===== config.mk =====
export PLATFORM = ihp-sg13g2
export DESIGN_NAME = pipe_skid_stage
export DESIGN_NICKNAME = d
export VERILOG_FILES = /design/src/rtl/pipe_skid_stage_pkg.sv /design/src/rtl/pipe_skid_stage.sv
export SDC_FILE = /design/constraint.sdc
export NUM_CORES = 1
export LEC_CHECK = 0
export BUFFER_PORTS_ARGS = -buffer_cell sg13g2_buf_4
export CORE_MARGIN = 25
export CORE_UTILIZATION = 34
export DETAILED_ROUTE_END_ITERATION = 7
export GPL_ROUTABILITY_DRIVEN = 1
export PLACE_DENSITY = 0.58
export SLEW_MARGIN = 10
export SYNTH_ARGS = -nofsm -noshare
export SYNTH_HDL_FRONTEND = slang
export SYNTH_SLANG_ARGS = --single-unit

===== constraint.sdc =====
create_clock -name CLK -period 1.2 [get_ports CLK]
set_input_delay 0.12 -clock CLK [delete_from_list [all_inputs] [get_ports CLK]]
set_output_delay 0.12 -clock CLK [all_outputs]
set_load 0.01 [all_outputs]

===== src/rtl/pipe_skid_stage_pkg.sv =====
// pipe_skid_stage_pkg: shared types, default widths and helpers for pipeline skid stages
//   skid_state_t    : EMPTY / MAIN (main entry only) / FULL (main + skid)
//   *_DEF           : default payload and counter widths
//   exmem_payload_t : EX/MEM payload, split into data and ctrl at the instantiation site
//   occ_of()        : entries held for a given state
package pipe_skid_stage_pkg;

    typedef enum logic [1:0] {EMPTY, MAIN, FULL} skid_state_t;

    localparam int DATA_W_DEF = 160;
    localparam int CTRL_W_DEF = 16;
    localparam int CNT_W_DEF  = 16;

    typedef struct packed {
        logic [31:0] alu_res;
        logic [31:0] npc;
        logic [31:0] store_data;
        logic [31:0] ext_imm;
        logic [4:0]  wreg;
        logic [26:0] rsvd;
    } exmem_data_t;

    typedef struct packed {
        logic        reg_wen;
        logic        mem_ren;
        logic        mem_wen;
        logic        halt;
        logic [11:0] rsvd;
    } exmem_ctrl_t;

    typedef struct packed {
        exmem_ctrl_t ctrl;
        exmem_data_t data;
    } exmem_payload_t;

    function automatic logic [1:0] occ_of(skid_state_t s);
        return (s == FULL) ? 2'd2 : (s == MAIN) ? 2'd1 : 2'd0;
    endfunction

endpackage


===== src/rtl/pipe_skid_stage.sv =====
// pipe_skid_stage: valid/ready pipeline register with optional 1-entry skid buffer
//   CLK, nRST                      : clock (posedge), async active-low reset
//   in_valid/in_ready/in_data/in_ctrl : upstream slot handshake and payload
//   squash_in                      : consume the upstream slot as a bubble
//   flush                          : kill every held entry (redirect)
//   out_valid/out_ready/out_data/out_ctrl : main entry handshake and payload
//   occupancy                      : entries held (0..2)
//   stall_cnt                      : saturating count of out_valid & !out_ready cycles
module pipe_skid_stage
    import pipe_skid_stage_pkg::*;
#(
    parameter int DATA_W  = DATA_W_DEF,
    parameter int CTRL_W  = CTRL_W_DEF,
    parameter int SKID_EN = 1,
    parameter int CNT_W   = CNT_W_DEF
) (
    input  logic              CLK,
    input  logic              nRST,
    input  logic              in_valid,
    output logic              in_ready,
    input  logic [DATA_W-1:0] in_data,
    input  logic [CTRL_W-1:0] in_ctrl,
    input  logic              squash_in,
    input  logic              flush,
    output logic              out_valid,
    input  logic              out_ready,
    output logic [DATA_W-1:0] out_data,
    output logic [CTRL_W-1:0] out_ctrl,
    output logic [1:0]        occupancy,
    output logic [CNT_W-1:0]  stall_cnt
);

    skid_state_t       state, nxt;
    logic [DATA_W-1:0] main_data, skid_data;
    logic [CTRL_W-1:0] main_ctrl, skid_ctrl;
    logic              in_ready_q;
    logic              in_fire, out_fire;
    logic              ld_in, ld_skid, ld_from_skid;

    assign out_valid = (state != EMPTY);
    assign out_data  = main_data;
    assign out_ctrl  = main_ctrl;
    assign occupancy = occ_of(state);
    // with a skid entry, in_ready is registered so out_ready never reaches upstream combinationally
    assign in_ready  = (SKID_EN != 0) ? in_ready_q : ((state == EMPTY) | out_ready);
    assign in_fire   = in_valid & in_ready & ~squash_in;
    assign out_fire  = out_valid & out_ready;

    always_comb begin
        nxt          = state;
        ld_in        = 1'b0;
        ld_skid      = 1'b0;
        ld_from_skid = 1'b0;
        case (state)
            EMPTY: begin
                nxt   = in_fire ? MAIN : EMPTY;
                ld_in = in_fire;
            end
            MAIN: begin
                if (in_fire && out_fire) begin
                    ld_in = 1'b1;
                end else if (in_fire && SKID_EN != 0) begin
                    nxt     = FULL;
                    ld_skid = 1'b1;
                end else if (out_fire) begin
                    nxt = EMPTY;
                end
            end
            FULL: begin
                nxt          = out_fire ? MAIN : FULL;
                ld_from_skid = out_fire;
            end
            default: nxt = EMPTY;
        endcase
        // flush outranks every transition, including a same-cycle accept
        if (flush) begin
            nxt          = EMPTY;
            ld_in        = 1'b0;
            ld_skid      = 1'b0;
            ld_from_skid = 1'b0;
        end
    end

    always_ff @(posedge CLK or negedge nRST) begin
        if (!nRST) begin
            state      <= EMPTY;
            in_ready_q <= 1'b1;
            main_data  <= '0;
            main_ctrl  <= '0;
            skid_data  <= '0;
            skid_ctrl  <= '0;
            stall_cnt  <= '0;
        end else begin
            state      <= nxt;
            in_ready_q <= (nxt != FULL);
            if (ld_in) begin
                main_data <= in_data;
                main_ctrl <= in_ctrl;
            end else if (ld_from_skid) begin
                main_data <= skid_data;
                main_ctrl <= skid_ctrl;
            end else if (nxt == EMPTY) begin
                // data may go stale, but ctrl must never commit from an empty slot
                main_ctrl <= '0;
            end
            if (ld_skid) begin
                skid_data <= in_data;
                skid_ctrl <= in_ctrl;
            end
            if (out_valid && !out_ready && stall_cnt != '1)
                stall_cnt <= stall_cnt + CNT_W'(1);
        end
    end

    a_hold_stable: assert property (@(posedge CLK) disable iff (!nRST)
        out_valid && !out_ready && !flush |=> $stable(out_data) && $stable(out_ctrl));

    a_ctrl_zero: assert property (@(posedge CLK) disable iff (!nRST)
        !out_valid |-> out_ctrl == '0);

    a_occupancy: assert property (@(posedge CLK) disable iff (!nRST)
        occupancy == occ_of(state) && occupancy <= ((SKID_EN != 0) ? 2'd2 : 2'd1));

endmodule

== Word-level counts from Yosys, hierarchy flattened ==
Cells that the tools add are included.

* Register bits after elaboration: 371
* Bits in latches: 0
* RAM bits: 0
* ROM bits: 0
* Output and inout port bits: 196
* Word-level logic and storage cells: 48
* Memories: 0

* $add $sub $neg: 1
* $mul: 0
* Div/mod/pow operators: 0
* $lt $le $gt $ge: 0
* Eq/ne operators: 4
* Shift operators: 0
* Multiplexer cells: 23
* Bitwise logic cells: 4
* Reduce and logical (&&, ||, !) cells: 9

{| class="wikitable"
|+ Operator list
! operator !! count
|-
| $mux W160 || 2
|-
| $mux W16 || 3
|-
| $add A16 B1 Y16 const B || 1
|-
| $ne A16 B16 Y1 const B || 1
|-
| $mux W2 || 6
|-
| $mux W1 || 10
|-
| $pmux W2 S3 || 1
|-
| $logic_not A2 Y1 || 2
|-
| $reduce_bool A2 Y1 || 2
|-
| $and A1 B1 Y1 || 3
|-
| $logic_and A1 B1 Y1 || 3
|-
| $reduce_bool A3 Y1 || 1
|-
| $eq A2 B1 Y1 const B || 1
|-
| $eq A2 B2 Y1 const B || 1
|-
| $ne A2 B2 Y1 const B || 1
|-
| $pmux W1 S2 || 1
|-
| $logic_not A1 Y1 || 1
|-
| $not A1 Y1 || 1
|}

== Longest topological paths before layout ==
Gate-level depths: netlist (run 1).

* Depth after elaboration: 11
* Gate-level depth with buffers: 9
* Gate-level depth less buffers: 5

== Worst setup path before layout (run 1) ==
OpenSTA, ideal clock, no wires.

* Path kind: flip-flop to flip-flop
* From: register stall_cnt[2]
* To: register stall_cnt[14]
* Setup time: 0.119 ns
* Arrival time: 1.058 ns
* Path slack: 0.023 ns
* Stages on the path, launching flop included: 5
* Buffers on the path: 0
* Period minus slack after synthesis: 1.177 ns
* Cell sequence: dfrbpq_1 -> nand4_1 -> nor4_2 -> nand4_1 -> mux2_1

* Cells in the longest elaborated chain, start to end: 2

{| class="wikitable"
|+ Ends and longest elaborated chain
! element !! RTL line !! RTL
|-
| from (decl) || pipe_skid_stage.sv:30 || <nowiki>output logic [CNT_W-1:0] stall_cnt</nowiki>
|-
| from (signal assigned) || pipe_skid_stage.sv:111 || <nowiki>stall_cnt <= stall_cnt + CNT_W'(1);</nowiki>
|-
| branches (longest 2 deep; another with $add A16 B1 Y16) || - ||
|}

Parallel ways; which one is timed is not known.
A chain may end at the register's enable or synchronous reset.

== Worst setup path in the final report (run 1) ==
* From: register state[0]
* To: register main_data[94], in the netlist out_data[94]

* Cells in the longest elaborated chain, start to end: 7

{| class="wikitable"
|+ Ends and longest elaborated chain
! element !! RTL line !! RTL
|-
| from (decl) || pipe_skid_stage.sv:33 || <nowiki>skid_state_t state, nxt;</nowiki>
|-
| from (signal assigned) || pipe_skid_stage.sv:94 || <nowiki>state <= nxt;</nowiki>
|-
| $reduce_bool A2 Y1 || pipe_skid_stage.sv:40 || <nowiki>assign out_valid = (state != EMPTY);</nowiki>
|-
| $and A1 B1 Y1 || pipe_skid_stage.sv:47 || <nowiki>assign out_fire = out_valid & out_ready;</nowiki>
|-
| $logic_and A1 B1 Y1 || pipe_skid_stage.sv:60 || <nowiki>if (in_fire && out_fire) begin</nowiki>
|-
| $mux W1 || pipe_skid_stage.sv:60 ||
|-
| $pmux W1 S2 || pipe_skid_stage.sv:54 || <nowiki>case (state)</nowiki>
|-
| $mux W1 || pipe_skid_stage.sv:76 || <nowiki>if (flush) begin</nowiki>
|-
| $mux W160 or $reduce_bool A2 Y1 (tied branches) || - ||
|-
| to (signal assigned) || pipe_skid_stage.sv:97 || <nowiki>main_data <= in_data;</nowiki>
|-
| to (signal assigned) || pipe_skid_stage.sv:100 || <nowiki>main_data <= skid_data;</nowiki>
|-
| to (decl) || pipe_skid_stage.sv:34 || <nowiki>logic [DATA_W-1:0] main_data, skid_data;</nowiki>
|}

Parallel ways exist; a longest one is shown, timed or not.

==> results_dict.tcl, run 1 <==
set metrics [dict create \
    ys_ff_latch 371 \
    max-slew-margin-rel 0.899 \
    ff_latch_area_um2 18200 \
    die_x_um 342 \
    start_util 0.347 \
    initialDrtViolationCount 367 \
    synth_comb_area_leader "multiplexers" \
    layout-drive-gt1-share 0.318 \
    place_area_um2 36600 \
    wl_per_cell_um 37.2 \
    yosys.area_share.simple 0.0159 \
    cts-root-buf "buf_16" \
    clk_pin_slew_ps 20 \
    fp.coreArea_um2 83800 \
    startpoint_type "flop" \
    portBuffers 377 \
    metal4_length_um 94 \
    dieArea_um2 117000 \
    die_height_um 342 \
    grt_pass1_vias 12400 \
    antenna_found_initial 0 \
    synth.avg_cell_area_um2 27.3 \
    rows 76 \
    nWellTaps 0 \
    criticalPathCategory "flop to flop" \
    drc 0 \
    grt_max_degree 9 \
    status "complete, no violations" \
    worst_slew_pin_slew_ps 254 \
    synth-compound-area-share 0.0167 \
    stdcell_area_um2 43000 \
    grt_pass1_wl_mm 98.9 \
    num_vias 10800 \
    cts_buffer_depth 3 \
    fmax_ghz 0.834 \
    final_cell_mix "mux2_1 (498), buf_4 (388), dfrbpq_1 (369)" \
    netlist.area_leader.share 0.625 \
    synth_fp_nets 1246 \
    clkLatencyLatePin_ps 280 \
    power_leakage_nw 3020 \
    muxShareOfSynthArea 0.311 \
    synth_top_cell_by_area "dfrbpq_1" \
    rsz0062_at_grt "yes" \
    grt.total_usage 0.0741 \
    irDropWorstVdd_uv 11600 \
    setup_viol 0 \
    wl_metal3_mm 33.6 \
    hold_class "primary input to flop" \
    metal2_length_mm 34.4 \
    endpoint_kind "flop" \
    synth_cell_type_count 28 \
    drv_slew 0 \
    n_antenna_cell 0 \
    cts_buffers 56 \
    yosysWarnings 1 \
    holdWs_ps 51.6 \
    hold_viol 0 \
    routabilityCongestion 0.586 \
    cts.sink_count 371 \
    drv_fanout 0 \
    cp_max_fo 8 \
    final_common_cell "mux2_1" \
    synth.area.top_cells "dfrbpq_1 (62%), mux2_1 (31%), buf_2 (1.3%)" \
    powerDensity_nw_per_um2 868 \
    fillerInstances 4269 \
    area_growth_syn_to_layout_pct 48.0 \
    cap_violations 0 \
    tns_ps 0 \
    drtPass1Iterations 4 \
    finClkSkew_ps 6.31 \
    synth_cells 1064 \
    h-tree-depth 3 \
    hpwl_mm 53.3 \
    via_per_inst 5.89 \
    netlist_area_um2 29100 \
    synth-xor-area-share 0.00399 \
    final_nets 2013 \
    cts_tree "built" \
    fin_crit_sh 0.999 \
    layout_min_cycle_time_ps 1200 \
    ys_seq_area_frac 0.625 \
    required_ps 1350 \
    multiInputGateArea_um2 10100 \
    drtAntennaViolNets 0 \
    io-pin-count 378 \
    drt_wl_total_mm 68.1 \
    cp_data_arrival_time_ps 1350 \
    grt_overflow 0 \
]
-- stage by stage --
| stage | worst slack [ps] | std cells | util | total power [mW] |
|---|---|---|---|---|
| CTS | 1.30 | 1801 | 0.501 | 37.6 |
| global placement | -66.0 | 1586 | 0.436 | 26.4 |
| detailed placement | -94.5 | 1586 | 0.436 | 26.5 |
| floorplan | 23.4 | 1064 | - | 23.2 |
| global route | -61.7 | 1831 | 0.513 | 38.6 |
| finish | 1.37 | 1831 | 0.513 | 37.4 |
-- power breakdown --
part	switching [mW]	internal (mW)	total (mW)
clock	3.64	7.02	10.7
combinational	1.94	3.76	5.70
sequential	0.968	20.0	21.0
total	6.54	30.8	37.4
-- synth_stat cells --
cell type and instances:
nand4_1 7, inv_1 26, buf_4 16, o21ai_1 18, nor3_2 1, nor3_1 1, mux2_1 498, nor2_1 7
nand3_1 8, or2_1 2, nor4_1 2, nor4_2 1, buf_2 42, nand3b_1 2, and3_1 1, and2_1 1
buf_1 7, nand2b_1 3, and4_1 2, a22oi_1 17, a21o_1 3, nand2_1 7, xor2_1 1, xnor2_1 7
nor2b_1 1, dfrbpq_1 371, or3_1 1, a21oi_1 11
-- layer usage --
layer,share of wire,global-route usage,vias to the layer above
Metal5,0,0,-
Metal4,0.0014,0,0
Metal3,0.49,0.134,30
Metal2,0.51,0.165,5082
Metal1,-,-,5676
-- registers in the layout, indices dropped and copies added, names as in the netlist --
register   count
skid_ctrl     16
in_ready       1
skid_data    160
out_ctrl      16
state          2
out_data     160
stall_cnt     16
-- final timing paths --
path | start | endpoint | depth (start not counted) | slack [ps]
worst max-delay path | state[0] | out_data[94] | 9 | 1
max in group asynchronous | nRST | out_data[144] | 4 | 600
worst max register to register | state[0] | out_data[94] | 9 | 1
worst min register to register | skid_ctrl[7] | out_ctrl[7] | 2 | 290
worst min-delay path | in_data[105] | out_data[105] | 2 | 50
min in group asynchronous | nRST | skid_data[36] | 2 | 190
-- critical path, cell delays in order, from the launching register on --
cell	delay [ps]
dfrbpq_2	180
nand2b_2	110
inv_2	40
nand3b_1	100
buf_4	120
buf_16	90
buf_16	90
buf_8	80
mux2_1	130
mux2_1	120
-- cell type report --
cell class,instances,area share
Timing Repair Buffer,774,0.278
Sequential cell,371,0.422
Multi-Input combinational cell,602,0.235
Clock buffer,58,0.0611
Inverter,26,0.00333
-- cells by family after synthesis --
logic type      Yosys count
mux                     498
flops                   371
compound gates           49
xor+xnor                  8
buf+inv                  91
simple gates             47
-- what timing repair did --
action / CTS / global route
hold endpoints to repair: 262 / 23
setup buffers: 2 / 15
pin swaps: 2 / 5
resized for setup: 37 / 62
hold buffers: 155 / 15
endpoints found under the setup margin: 217 / 265
No activity file was read; power rests on OpenSTA's default activity.
==> inputs of run 2 (changes only) <==
- SETUP_SLACK_MARGIN: not set -> 0.2
==> results_dict.tcl, run 2 (synthesis gave the netlist of run 1 again) <==
set metrics [dict create \
    status "complete, no violations" \
    power_leakage_nw 2950 \
    hpwl_mm 54.2 \
    hold_viol 0 \
    h-tree-depth 3 \
    io-pin-count 378 \
    start_util 0.347 \
    stdcell_area_um2 45400 \
    endpoint_kind "flop" \
    startpoint_type "flop" \
    seq_power_share 0.559 \
    metal2_length_mm 34.3 \
    tns_ps 0 \
    initialDrtViolationCount 359 \
    top_layer_used "Metal5" \
    drv_fanout 0 \
    drtAntennaViolNets 0 \
    nWellTaps 0 \
    drtPass1Iterations 4 \
    p_int_mw 31.1 \
    routabilityCongestion 0.606 \
    final_common_cell "mux2_1" \
    final_cell_count_no_fill 1878 \
    irDropWorstVdd_uv 11900 \
    r2r_slack_ps 20 \
    clkLatencyLatePin_ps 280 \
    layout-drive-gt1-share 0.348 \
    n_antenna_cell 0 \
    wl_per_cell_um 37.2 \
    wl_metal3_mm 35.3 \
    layout_min_cycle_time_ps 1180 \
    final_cell_mix "mux2_1 (498), buf_4 (384), dfrbpq_1 (362)" \
    criticalPathCategory "flop to flop" \
    switchingPower_mw 6.59 \
    fin_crit_sh 0.981 \
    rows 76 \
    cts_buffer_depth 3 \
    dieArea_um2 117000 \
    hold_start "in_data[10]" \
    cts_tree "built" \
    combPwrFrac 0.158 \
    hold_class "primary input to flop" \
    grt_pass1_vias 12600 \
    r2r-start "state[0]" \
    grt.total_usage 0.0754 \
    critical_path.cell_chain "buf_2 -> nand2b_1 -> and4_2 -> buf_16 -> buf_16 -> buf_8 -> mux2_1" \
    die_x_um 342 \
    cts_buffers 56 \
    via_per_inst 5.83 \
    num_vias 10900 \
    worst_slew_pin_slew_ps 232 \
    fmax_ghz 0.849 \
    finClkSkew_ps 5.61 \
    cts.sink_count 371 \
    cp_max_fo 8 \
    required_ps 1350 \
    die_height_um 342 \
    place_inst 1599 \
    grt_pass1_wl_mm 101 \
    grt_overflow 0 \
    endpoint "out_data[55]" \
    grt_max_degree 9 \
    cts-root-buf "buf_16" \
    final_nets 2060 \
    drc 0 \
    drt_wl_total_mm 69.9 \
    cp_data_arrival_time_ps 1330 \
    metal4_length_um 341 \
    rr_worst_depth 7 \
    reg2reg_to "out_data[55]" \
    setup_viol 0 \
    switching_share 0.175 \
    critPathLaunch "state[0]" \
    setup_slack_ps 22.3 \
    portBuffers 377 \
    area_growth_syn_to_layout_pct 56.0 \
    powerDensity_nw_per_um2 830 \
    rsz0062_at_grt "yes" \
    power_frac_clock 0.283 \
    dp_slack_ps -98.1 \
    timing.critical_path.mode_cell "buf_16" \
    antenna_found_initial 0 \
    cp_slowest_cell "and4_2" \
    max_stage_delay_ps 260 \
    final_util 0.541 \
    cap_violations 0 \
    clk_pin_slew_ps 20 \
    place_area_um2 37000 \
    fp.coreArea_um2 83800 \
    max-slew-margin-rel 0.907 \
    drv_slew 0 \
]
run 2: changes by cell type in the layout (fill, tap and decap cells not counted), sizes merged:
cell         before  now
dlygate4sd3     170  136
buf             662  743
run 2: stage by stage:
stage               power (mW)  hold WS (ps)
floorplan                 23.3           173
global placement          26.4           273
detailed placement        26.5           261
CTS                       37.6        0.0913
global route              38.9          1.31
finish                    37.7          42.7
run 2: cell type report:
type	instances	area, um2
Inverter	26	151
Fill cell	4100	38500
Clock buffer	58	2630
Timing Repair Buffer	821	14200
Sequential cell	371	18200
Multi-Input combinational cell	602	10200
run 2: metal layers:
metal / GRT usage / up-vias
Metal4: 0 / 2
Metal3: 0.140 / 45
Metal5: 0 / -
Metal2: 0.164 / 5101
Metal1: - / 5799
run 2: critical path: cells and delay by family, from the launching register on:
family | cells | cell delay, ps
buf+inv | 4 | 390
simple gates | 2 | 320
mux | 1 | 150
flops | 1 | 190
run 2: repair_timing:
action,in CTS,in global routing
endpoints found under the hold margin,231,2
pin swaps,2,34
setup buffers,25,60
hold buffers,134,2
resized for setup,119,117
setup endpoints to repair,369,371
run 2: how the worst min path moves through the flow:
stage,end,slack (ps),cells after the start
2_1_floorplan,state[0],170,1
3_3_place_gp,state[0],270,2
3_5_place_dp,state[0],260,2
4_1_cts,skid_data[42],0.09,2
5_1_grt,skid_ctrl[8],1,2
6_report,skid_data[10],40,2
run 2: power groups by stage:
stage | Sequential (mW) | Combinational [mW] | Clock, mW
finish | 21.1 | 5.95 | 10.6
global route | 21.3 | 6.38 | 11.3
CTS | 21.1 | 5.73 | 10.8
detailed placement | 21.2 | 5.32 | 0
global placement | 21.2 | 5.24 | 0
floorplan | 21.1 | 2.17 | 0
